==> config.mk <==
export PLATFORM = ihp-sg13g2
export DESIGN_NAME = pipe_sequencer
export DESIGN_NICKNAME = d
export VERILOG_FILES = /design/src/rtl/pipe_sequencer_pkg.sv /design/src/rtl/pipe_sequencer_sat_counter.sv /design/src/rtl/pipe_sequencer.sv
export SDC_FILE = /design/constraint.sdc
export NUM_CORES = 1
export LEC_CHECK = 0
export ABC_CLOCK_PERIOD_IN_PS = 1700
export BUFFER_PORTS_ARGS = -buffer_cell sg13g2_buf_2
export CAP_MARGIN = 20
export CORE_ASPECT_RATIO = 0.75
export CORE_MARGIN = 22
export CORE_UTILIZATION = 57
export CTS_BUF_LIST = sg13g2_buf_2
export DETAILED_ROUTE_END_ITERATION = 6
export PLACE_DENSITY = 0.83
export SLEW_MARGIN = 20
export SYNTH_ARGS = -nofsm -noshare
export SYNTH_HDL_FRONTEND = slang
export SYNTH_SLANG_ARGS = --single-unit
==> constraint.sdc <==
create_clock -name clk -period 1.7 [get_ports clk]
set_input_delay 0.34 -clock clk [delete_from_list [all_inputs] [get_ports clk]]
set_output_delay 0.34 -clock clk [all_outputs]
set_load 0.01 [all_outputs]
==> src/rtl/pipe_sequencer_pkg.sv <==
// Shared RV32I pipeline types: stage indices, PC select encoding and the
// helper that builds per-stage masks from the pipeline parameters.
package rv32i_types;

  localparam int MAX_STAGES = 8;

  localparam int IF_STG = 0;
  localparam int ID_STG = 1;

  localparam logic PC_SEL_SEQ = 1'b0;
  localparam logic PC_SEL_TGT = 1'b1;

  // Bits lo..hi set, all others clear.
  function automatic logic [MAX_STAGES-1:0] stage_mask(input int lo, input int hi);
    logic [MAX_STAGES-1:0] m;
    m = '0;
    for (int i = 0; i < MAX_STAGES; i++) begin
      m[i] = (i >= lo) && (i <= hi);
    end
    return m;
  endfunction

endpackage

==> src/rtl/pipe_sequencer_sat_counter.sv <==
// Saturating up-counter with synchronous clear; clear beats increment.
module sat_counter #(
  parameter int W = 32
) (
  input  logic         clk,
  input  logic         reset_n,
  input  logic         clear,
  input  logic         inc,
  output logic [W-1:0] count
);

  logic [W-1:0] count_q;

  always_ff @(posedge clk) begin
    if (!reset_n) begin
      count_q <= '0;
    end else if (clear) begin
      count_q <= '0;
    end else if (inc && (count_q != '1)) begin
      count_q <= count_q + 1'b1;
    end
  end

  assign count = count_q;

endmodule

==> src/rtl/pipe_sequencer.sv <==
// N-stage stall/flush sequencer: per-stage load/flush enables, PC control,
// redirect-during-fetch handling and saturating performance counters.
//
// pend state | meaning
// PEND_IDLE  | no redirect waiting; PC follows normal stall rules
// PEND_WAIT  | target captured during imem_stall; PC held until fetch returns
module pipe_sequencer
  import rv32i_types::*;
#(
  parameter int NUM_STAGES     = 5,
  parameter int MEM_STAGE      = 3,
  parameter int REDIRECT_STAGE = 2,
  parameter int CNT_W          = 32
) (
  input  logic                  clk,
  input  logic                  reset_n,
  input  logic                  imem_stall,
  input  logic                  dmem_stall,
  input  logic                  load_use_hazard,
  input  logic                  redirect,
  input  logic                  cnt_clear,
  output logic                  pc_load,
  output logic                  pc_sel,
  output logic                  tgt_load,
  output logic [NUM_STAGES-1:0] stage_load,
  output logic [NUM_STAGES-1:0] stage_flush,
  output logic [NUM_STAGES-1:0] stage_valid,
  output logic [CNT_W-1:0]      stall_cnt,
  output logic [CNT_W-1:0]      bubble_cnt,
  output logic [CNT_W-1:0]      retire_cnt
);

  localparam logic [0:0] PEND_IDLE = 1'b0;
  localparam logic [0:0] PEND_WAIT = 1'b1;

  localparam logic [MAX_STAGES-1:0] ALL_W     = stage_mask(ID_STG, NUM_STAGES-1);
  localparam logic [MAX_STAGES-1:0] FRZ_DM_W  = stage_mask(ID_STG, MEM_STAGE);
  localparam logic [MAX_STAGES-1:0] FLS_DM_W  = stage_mask(MEM_STAGE+1, MEM_STAGE+1);
  localparam logic [MAX_STAGES-1:0] FRZ_LU_W  = stage_mask(ID_STG, MEM_STAGE-1);
  localparam logic [MAX_STAGES-1:0] FLS_LU_W  = stage_mask(MEM_STAGE, MEM_STAGE);
  localparam logic [MAX_STAGES-1:0] FLS_IF_W  = stage_mask(ID_STG, ID_STG);
  localparam logic [MAX_STAGES-1:0] FLS_RED_W = stage_mask(ID_STG, REDIRECT_STAGE);

  localparam logic [NUM_STAGES-1:0] ALL_MASK = ALL_W[NUM_STAGES-1:0];
  localparam logic [NUM_STAGES-1:0] FRZ_DM   = FRZ_DM_W[NUM_STAGES-1:0];
  localparam logic [NUM_STAGES-1:0] FLS_DM   = FLS_DM_W[NUM_STAGES-1:0];
  localparam logic [NUM_STAGES-1:0] FRZ_LU   = FRZ_LU_W[NUM_STAGES-1:0];
  localparam logic [NUM_STAGES-1:0] FLS_LU   = FLS_LU_W[NUM_STAGES-1:0];
  localparam logic [NUM_STAGES-1:0] FLS_IF   = FLS_IF_W[NUM_STAGES-1:0];
  localparam logic [NUM_STAGES-1:0] FLS_RED  = FLS_RED_W[NUM_STAGES-1:0];

  logic [0:0]            pend_q, pend_d;
  logic [NUM_STAGES-1:0] valid_q, valid_d;
  logic [NUM_STAGES-1:0] frz, fls;
  logic                  fetch_valid;

  always_comb begin
    frz      = '0;
    fls      = '0;
    pc_load  = 1'b0;
    pc_sel   = PC_SEL_SEQ;
    tgt_load = 1'b0;
    pend_d   = pend_q;
    if (!reset_n) begin
      fls = ALL_MASK;
    end else begin
      if (dmem_stall) begin
        frz = FRZ_DM;
        fls = FLS_DM;
      end else if (load_use_hazard) begin
        frz = FRZ_LU;
        fls = FLS_LU;
      end else if (imem_stall) begin
        fls = FLS_IF;
      end
      // A frozen resolve stage keeps its redirect, so it is simply retried later.
      if (redirect && !frz[REDIRECT_STAGE]) begin
        fls = fls | FLS_RED;
        if (imem_stall) begin
          tgt_load = 1'b1;
          pend_d   = PEND_WAIT;
        end else begin
          pc_load = 1'b1;
          pc_sel  = PC_SEL_TGT;
        end
      end else if (pend_q == PEND_WAIT) begin
        if (!imem_stall && (frz == '0)) begin
          pc_load = 1'b1;
          pc_sel  = PC_SEL_TGT;
          fls     = fls | FLS_IF;
          pend_d  = PEND_IDLE;
        end
      end else if (!imem_stall && (frz == '0)) begin
        pc_load = 1'b1;
      end
    end
  end

  assign stage_load  = reset_n ? (ALL_MASK & ~frz) : '0;
  assign stage_flush = fls;
  assign fetch_valid = valid_q[IF_STG] && !imem_stall && (pend_q == PEND_IDLE);

  always_comb begin
    valid_d         = valid_q;
    valid_d[IF_STG] = 1'b1;
    for (int i = 1; i < NUM_STAGES; i++) begin
      if (fls[i]) begin
        valid_d[i] = 1'b0;
      end else if (stage_load[i]) begin
        valid_d[i] = (i == ID_STG) ? fetch_valid : valid_q[i-1];
      end
    end
  end

  always_ff @(posedge clk) begin
    if (!reset_n) begin
      pend_q  <= PEND_IDLE;
      valid_q <= '0;
    end else begin
      pend_q  <= pend_d;
      valid_q <= valid_d;
    end
  end

  assign stage_valid = valid_q;

  sat_counter #(.W(CNT_W)) u_stall_cnt (
    .clk    (clk),
    .reset_n(reset_n),
    .clear  (cnt_clear),
    .inc    (|frz),
    .count  (stall_cnt)
  );

  sat_counter #(.W(CNT_W)) u_bubble_cnt (
    .clk    (clk),
    .reset_n(reset_n),
    .clear  (cnt_clear),
    .inc    (|fls),
    .count  (bubble_cnt)
  );

  sat_counter #(.W(CNT_W)) u_retire_cnt (
    .clk    (clk),
    .reset_n(reset_n),
    .clear  (cnt_clear),
    .inc    (valid_q[NUM_STAGES-1]),
    .count  (retire_cnt)
  );

endmodule

==> implementation parameters, run 1 <==
Parameter                              Value

Run status
  Result of the run    finished with violations
  Failing checks    fanout limit

GRT
  Peak-usage layer in the global routing report    Metal2
  Metal2 Use GR    24.0%
  Global-route wire length before repair    34,400 um
  Overflow left after global routing    0
  GRT Metal4 Usage    0.192%
  Maximum number of pins on one net before global-route repair    17
  Number of antenna violations at the first check in global routing    0
  Metal3 Use GR    13.3%
  Global-route usage over all layers    9.08%
  Number of global-route vias before repair    5,307

Worst setup path
  Arrival time worst endpoint    1850 ps
  Reg2Reg Capture Point    u_stall_cnt.count[7]
  Number of cell instances on the worst register-to-register path    6
  Top delay family on crit path    simple AND/OR/NAND/NOR gates
  Reg-to-reg slack, setup    110 ps
  Max stage delay cell, worst path    sg13g2_nor4_2
  Worst Path Buf+Inv    1
  Required time at the endpoint of the critical path    1950 ps
  Element type at the critical path end    flip-flop
  Critical path peak fanout    8
  Longest individual stage delay on the worst path    320 ps
  Setup CP Type    flip-flop to flip-flop
  Worst-path cell chain    and4_1 -> nand4_1 -> nor4_2 -> buf_1 -> nor3_1 -> mux2_1
  Startpoint class of the critical path    flip-flop
  FF-to-FF Start    u_stall_cnt.count[12]

Final layout
  Final non-filler cell area    12,500 um^2
  Area growth from synthesis to layout    18.9%
  Sequential standard cell area    5000 um^2
  Filler Cells Inserted    876
  Share of layout cells above drive strength 1    16.9%
  Share of the core filled with cells in the final layout    70.6%
  Most common cell after layout, fill and taps aside    sg13g2_buf_2
  Most frequent cells in the layout    141 x sg13g2_buf_2, 102 x sg13g2_dfrbpq_1, 102 x sg13g2_tiehi
  Layout Nets    916
  Total area of multi-input combinational cells    4930 um^2
  Number of antenna cells inserted    0

Floorplan
  Placeable core region    17,700 um^2
  Chip width    201 um
  Die footprint    32,500 um^2
  Rows    30
  Tap cells    0
  Height of the die    162 um
  Count of boundary I/O pins    121
  Starting density of the core    59.4%

Placement
  Placed Area    12,300 um^2
  Number of buffers added on ports    118
  Sum of net half-perimeters after detailed placement    17,600 um
  Weighted congestion reported at the end of routability-driven placement    0.509
  Post-Place Setup Slack    120 ps

Timing
  Setup-violating endpoint count in the final report    0
  Final worst path period share    93.8%
  Time the worst path needs with I/O delays and setup    1590 ps
  Final number of hold-violating endpoints    0
  Max Clock Skew    15.4 ps
  Total negative slack for setup checks    0 ps
  Highest clock rate    627 MHz
  Pins over their fanout limit    1
  Slew at the pin closest to its max-slew limit    352 ps
  Max-Slew Margin vs Limit    86.0%
  RSZ-0062 raised after global routing    false
  Smallest setup slack after layout    105 ps
  Final Max Slew Viols    0

Synthesis
  Post-synthesis sequential element count    102
  Distinct cells, synth    36
  Gate count after technology mapping    665
  Number of synthesis warnings    1
  Syn_area_per_cell    15.8 um^2
  Post-Syn Area    10,500 um^2
  Dominant cell type by area after synthesis    sg13g2_dfrbpq_1
  Top flip-flop cell by instance count after synthesis    sg13g2_dfrbpq_1
  Post-synthesis sequential area ratio    47.4%
  Share of the synthesized area in the top cell type    47.4%
  Dominant cells by area after synthesis    sg13g2_dfrbpq_1 47%, sg13g2_a21oi_1 4.8%, sg13g2_mux2_1 4.8%

Clocking
  Maximum level of the CTS H-tree    4
  Clock latency on the worst-skew pair    370 ps
  Number of clock sinks seen by CTS    102
  Number of buffers added by the clock tree synthesis step    17
  TritonCTS clock tree    built
  Clock-pin slew reported for the worst setup and hold paths after clock tree synthesis    80 ps
  Root Driver    sg13g2_buf_2
  Longest Clk Path Bufs    2

Drt
  Number of vias per cell    5.84
  Wire length reported by the detailed router    21,800 um
  Routed via count    5,351
  DRC violations left    0
  Average detailed-routed wire length per instance    23.8 um
  Count of nets left with antenna violations after detail routing    0
  Number of detailed-routing iterations run before antenna repair    4
  Initial detailed-routing violation count    303

Hold path
  Hold Crit Endpoint    stage_valid[0]
  Hold/Removal Path Class    input pin to flip-flop
  Worst hold path depth    1
  Start point of the worst min-delay path    reset_n

Power
  Switching portion of total power    14.9%
  Reported net switching power    0.603 mW
  Total internal power    3.46 mW
  Power share of the clock group    17.8%
  Total power draw    4.06 mW
  Power density over cell area    324 nW/um^2
  VDD IR max    0.00725 V
  Comb pwr share    3.1%
  Leakage power total    377 nW
  Portion of total power attributed to sequential cells    79.1%

Job
  Max-cap viol count    0
-- per-stage QoR --
step	instances	hold WS (ps)
after floorplan	767	292
after CTS	915	85.2
final	917	109
after global placement	888	283
after global routing	917	36.9
after detailed placement	888	284
-- cell usage after synthesis, types with 2 or more instances --
cell type        number
sg13g2_dfrbpq_1     102
sg13g2_nor2_1        57
sg13g2_a21oi_1       56
sg13g2_o21ai_1       49
sg13g2_nand2_1       45
sg13g2_nor3_1        45
sg13g2_or3_1         38
sg13g2_and2_1        37
sg13g2_inv_1         31
sg13g2_nand3_1       31
sg13g2_buf_1         28
sg13g2_mux2_1        28
sg13g2_nand4_1       22
sg13g2_and3_1        16
sg13g2_buf_2         13
sg13g2_and4_1        12
sg13g2_nor2b_1        9
sg13g2_nor4_1         6
sg13g2_nor4_2         6
sg13g2_buf_4          4
sg13g2_nand2b_1       4
sg13g2_or4_1          4
sg13g2_xnor2_1        4
sg13g2_or2_1          3
sg13g2_buf_8          2
sg13g2_nand3b_1       2
sg13g2_nor3_2         2
-- power by group through the flow --
stage                     Clock, mW  Sequential [mW]  Combinational [mW]
after floorplan                   0             3.29              0.0822
after global placement            0             3.29               0.118
after detailed placement          0             3.29               0.123
after CTS                     0.743             3.21               0.123
after global routing          0.838             3.20               0.144
final                         0.721             3.21               0.127
-- worst reg2reg max path, stage delays in order, from the launching register on --
cell and delay, ps:
sg13g2_dfrbpq_1 270, sg13g2_and4_1 220, sg13g2_nand4_1 240, sg13g2_nor4_2 320, sg13g2_buf_1 220, sg13g2_nor3_1 90
sg13g2_mux2_1 140
-- state kept, by name (all words and copies together) (netlist names) --
signal and cells:
pend_q 1, u_stall_cnt.count 32, stage_valid 5, u_retire_cnt.count 32, u_bubble_cnt.count 32
-- cell families after synthesis --
kind of cell              count (synthesis)  share of synthesized area [%]
and+or+nand+nor                         344                           32.1
AOI/OAI and AO/OA                       107                           9.30
DFF                                     102                           47.4
buffers and inverters                    78                           5.65
muxes                                    28                           4.82
xor gates and xnor gates                  4                          0.551
other                                     2                          0.138
-- what timing repair did --
item | 4_1_cts | 5_1_grt
setup buffers | 0 | 2
setup endpoints to repair | 0 | 1
gates resized for setup | 0 | 0
hold buffers | 0 | 0
-- layer usage --
layer | wire length (um) | up-vias
Metal1 | - | 2795
Metal3 | 8990 | 136
Metal4 | 757 | 0
Metal2 | 12000 | 2420
Metal5 | 0 | -
-- area by class of cell --
class	instances	area share, %
Timing Repair Buffer	170	11.7
Clock buffer	17	1.23
Tie cell	104	6.03
Inverter	31	1.35
Clock inverter	10	0.435
Sequential cell	102	39.9
Multi-Input combinational cell	483	39.4
-- worst max path at each step --
stage | endpoint | startpoint | cells after the start
after detailed placement | u_bubble_cnt.count[25] | dmem_stall | 7
after floorplan | u_stall_cnt.count[21] | dmem_stall | 7
final | u_stall_cnt.count[7] | u_stall_cnt.count[12] | 6
after CTS | u_retire_cnt.count[26] | u_retire_cnt.count[10] | 6
after global routing | u_retire_cnt.count[29] | u_retire_cnt.count[10] | 6
after global placement | u_stall_cnt.count[30] | dmem_stall | 7
Note: power is estimated with default switching activity, not from simulation.
==> inputs of run 2 (changes only) <==
--- a/config.mk
+++ b/config.mk
@@ -10,10 +10,9 @@
 export CAP_MARGIN = 20
 export CORE_ASPECT_RATIO = 0.75
 export CORE_MARGIN = 22
-export CORE_UTILIZATION = 57
+export CORE_UTILIZATION = 35
 export CTS_BUF_LIST = sg13g2_buf_2
 export DETAILED_ROUTE_END_ITERATION = 6
-export PLACE_DENSITY = 0.83
 export SLEW_MARGIN = 20
 export SYNTH_ARGS = -nofsm -noshare
 export SYNTH_HDL_FRONTEND = slang
==> run 2 against run 1 <==
First-iteration DRC count down 28%. The flow still finishes with violations (fanout limit). Maximum frequency up 2.0%. Sequential share of layout area down 0.20 points. Global-route usage down 3.0 points. Total power up 0.72%. Sequential power about the same.
==> implementation parameters, run 2 (synthesis gave the netlist of run 1 again) <==
Parameter                              Value

Run status
  Result of the run    finished with violations (unchanged)
  Failing checks    fanout limit (unchanged)

Final layout
  Most common cell after layout, fill and taps aside    sg13g2_buf_2 (unchanged)
  Number of antenna cells inserted    0 (unchanged)
  Area growth from synthesis to layout    19.5% (was 18.9%)
  Most frequent cells in the layout    141 x sg13g2_buf_2, 102 x sg13g2_dfrbpq_1, 102 x sg13g2_tiehi (unchanged)
  Layout Nets    917 (was 916)
  Share of the core filled with cells in the final layout    42.7% (was 70.6%)
  Share of layout cells above drive strength 1    17.3% (was 16.9%)

GRT
  Number of antenna violations at the first check in global routing    0 (unchanged)
  Global-route usage over all layers    6.13% (was 9.08%)
  Global-route wire length before repair    33,700 um (was 34,400 um)
  Maximum number of pins on one net before global-route repair    17 (unchanged)
  Number of global-route vias before repair    5,252 (was 5,307)
  Overflow left after global routing    0 (unchanged)

Clocking
  Root Driver    sg13g2_buf_2 (unchanged)
  Number of buffers added by the clock tree synthesis step    17 (unchanged)
  Clock latency on the worst-skew pair    360 ps (was 370 ps)
  Post-CTS resize count    0 (unchanged)
  Clock-pin slew reported for the worst setup and hold paths after clock tree synthesis    90 ps (was 80 ps)
  Maximum level of the CTS H-tree    4 (unchanged)
  Number of post-CTS setup repair buffers    0 (unchanged)
  Number of clock sinks seen by CTS    102 (unchanged)
  TritonCTS clock tree    built (unchanged)
  Hold_buf cts    0 (unchanged)
  Longest Clk Path Bufs    2 (unchanged)

Timing
  Final number of hold-violating endpoints    0 (unchanged)
  Setup-violating endpoint count in the final report    0 (unchanged)
  Max Clock Skew    15.5 ps (was 15.4 ps)
  Final Max Slew Viols    0 (unchanged)
  RSZ-0062 raised after global routing    false (unchanged)
  Time the worst path needs with I/O delays and setup    1560 ps (was 1590 ps)
  Highest clock rate    640 MHz (was 627 MHz)
  Max-Slew Margin vs Limit    87.8% (was 86.0%)
  Final worst path period share    91.9% (was 93.8%)
  Total negative slack for setup checks    0 ps (unchanged)
  Pins over their fanout limit    1 (unchanged)
  Slew at the pin closest to its max-slew limit    306 ps (was 352 ps)

Drt
  Routed via count    5,136 (was 5,351)
  Metal4 wire length    160 um (was 757 um)
  Number of detailed-routing iterations run before antenna repair    4 (unchanged)
  Length of routed wiring on Metal2    11,300 um (was 12,000 um)
  Wire length on Metal3    10,300 um (was 8990 um)
  Count of nets left with antenna violations after detail routing    0 (unchanged)
  DRC violations left    0 (unchanged)
  Number of vias per cell    5.59 (was 5.84)
  Average detailed-routed wire length per instance    23.6 um (was 23.8 um)
  Initial detailed-routing violation count    217 (was 303)
  Wire length reported by the detailed router    21,700 um (was 21,800 um)

Floorplan
  Die footprint    47,500 um^2 (was 32,500 um^2)
  Chip width    244 um (was 201 um)
  Count of boundary I/O pins    121 (unchanged)
  Rows    39 (was 30)
  Height of the die    194 um (was 162 um)
  Starting density of the core    35.7% (was 59.4%)
  Placeable core region    29,500 um^2 (was 17,700 um^2)
  Tap cells    0 (unchanged)

Placement
  Number of buffers added on ports    118 (unchanged)
  Sum of net half-perimeters after detailed placement    17,200 um (was 17,600 um)
  Weighted congestion reported at the end of routability-driven placement    0.524 (was 0.509)

Power
  Switching portion of total power    15.5% (was 14.9%)
  Portion of total power attributed to sequential cells    78.4% (was 79.1%)
  Total internal power    3.45 mW (was 3.46 mW)
  VDD IR max    0.00494 V (was 0.00725 V)
  Comb pwr share    3.1% (about the same)
  Leakage power total    1090 nW (was 377 nW)
  Total power draw    4.09 mW (was 4.06 mW)
  Power density over cell area    325 nW/um^2 (was 324 nW/um^2)
  Reported net switching power    0.635 mW (was 0.603 mW)
  Power share of the clock group    18.5% (was 17.8%)

Worst setup path
  Longest individual stage delay on the worst path    260 ps (was 320 ps)
  Required time at the endpoint of the critical path    1910 ps (was 1950 ps)
  Max stage delay cell, worst path    sg13g2_dfrbpq_1 (was sg13g2_nor4_2)
  Arrival time worst endpoint    1780 ps (was 1850 ps)
  Startpoint class of the critical path    flip-flop (unchanged)
  Element type at the critical path end    flip-flop (unchanged)
  Critical path peak fanout    8 (unchanged)
  Worst-path cell chain    and4_1 -> and3_1 -> nand3_1 -> buf_8 -> buf_1 -> or3_1 -> a221oi_1 (was and4_1 -> nand4_1 -> nor4_2 -> buf_1 -> nor3_1 -> mux2_1)
  Setup CP Type    flip-flop to flip-flop (unchanged)

Hold path
  Hold/Removal Path Class    input pin to flip-flop (unchanged)

Job
  Max-cap viol count    0 (unchanged)
-- run 2: changes by cell type in the layout (fill, tap and decap cells not counted) --
| cell | change |
|---|---|
| sg13g2_buf_8 | +3 |
| sg13g2_buf_1 | -3 |
| sg13g2_buf_4 | +1 |
-- run 2: cell type report --
type | instances | area [um^2]
Clock buffer | 17 | 154
Multi-Input combinational cell | 483 | 4930
Tie cell | 104 | 755
Inverter | 31 | 169
Timing Repair Buffer | 171 | 1530
Clock inverter | 10 | 54.4
Fill cell | 1867 | 16900
Sequential cell | 102 | 5000
-- run 2: critical path: cells and delay by family (launching register included) --
kind / cells / cell delay, ps
AOI/OAI and AO/OA: 1 / 160
DFF: 1 / 260
buffers and inverters: 2 / 240
and+or+nand+nor: 4 / 750
-- run 2: metrics by stage --
stage	setup WS (ps)	hold WS (ps)	area [um^2]	cells
floorplan	262	292	11300	767
global placement	133	303	12400	891
detailed placement	120	299	12400	891
CTS	142	54.5	12600	918
global route	21.1	3.43	12600	918
finish	137	88.5	12600	918
-- run 2: path summary, 6_finish.rpt --
check	end	slack (ps)	cells after the start	start
setup reg to reg	u_bubble_cnt.count[30]	140	7	u_bubble_cnt.count[1]
setup / recovery	u_bubble_cnt.count[30]	140	7	u_bubble_cnt.count[1]
hold reg to reg	stage_valid[4]	330	1	stage_valid[3]
hold / removal	stage_valid[0]	90	1	reset_n
-- run 2: power by group through the flow --
| stage | sequential, mW | clock (mW) | combinational (mW) |
|---|---|---|---|
| 6_report | 3.21 | 0.756 | 0.127 |
| 3_5_place_dp | 3.29 | 0 | 0.126 |
| 2_1_floorplan | 3.29 | 0 | 0.0822 |
| 5_1_grt | 3.19 | 0.891 | 0.146 |
| 4_1_cts | 3.20 | 0.802 | 0.126 |
| 3_3_place_gp | 3.29 | 0 | 0.125 |
-- run 2: metal layers --
| layer | global-route usage, % | share of wire, % | vias up |
|---|---|---|---|
| Metal5 | 0 | 0.0092 | - |
| Metal4 | 0 | 0.74 | 2 |
| Metal3 | 10.8 | 47 | 51 |
| Metal2 | 14.1 | 52 | 2282 |
| Metal1 | - | - | 2801 |
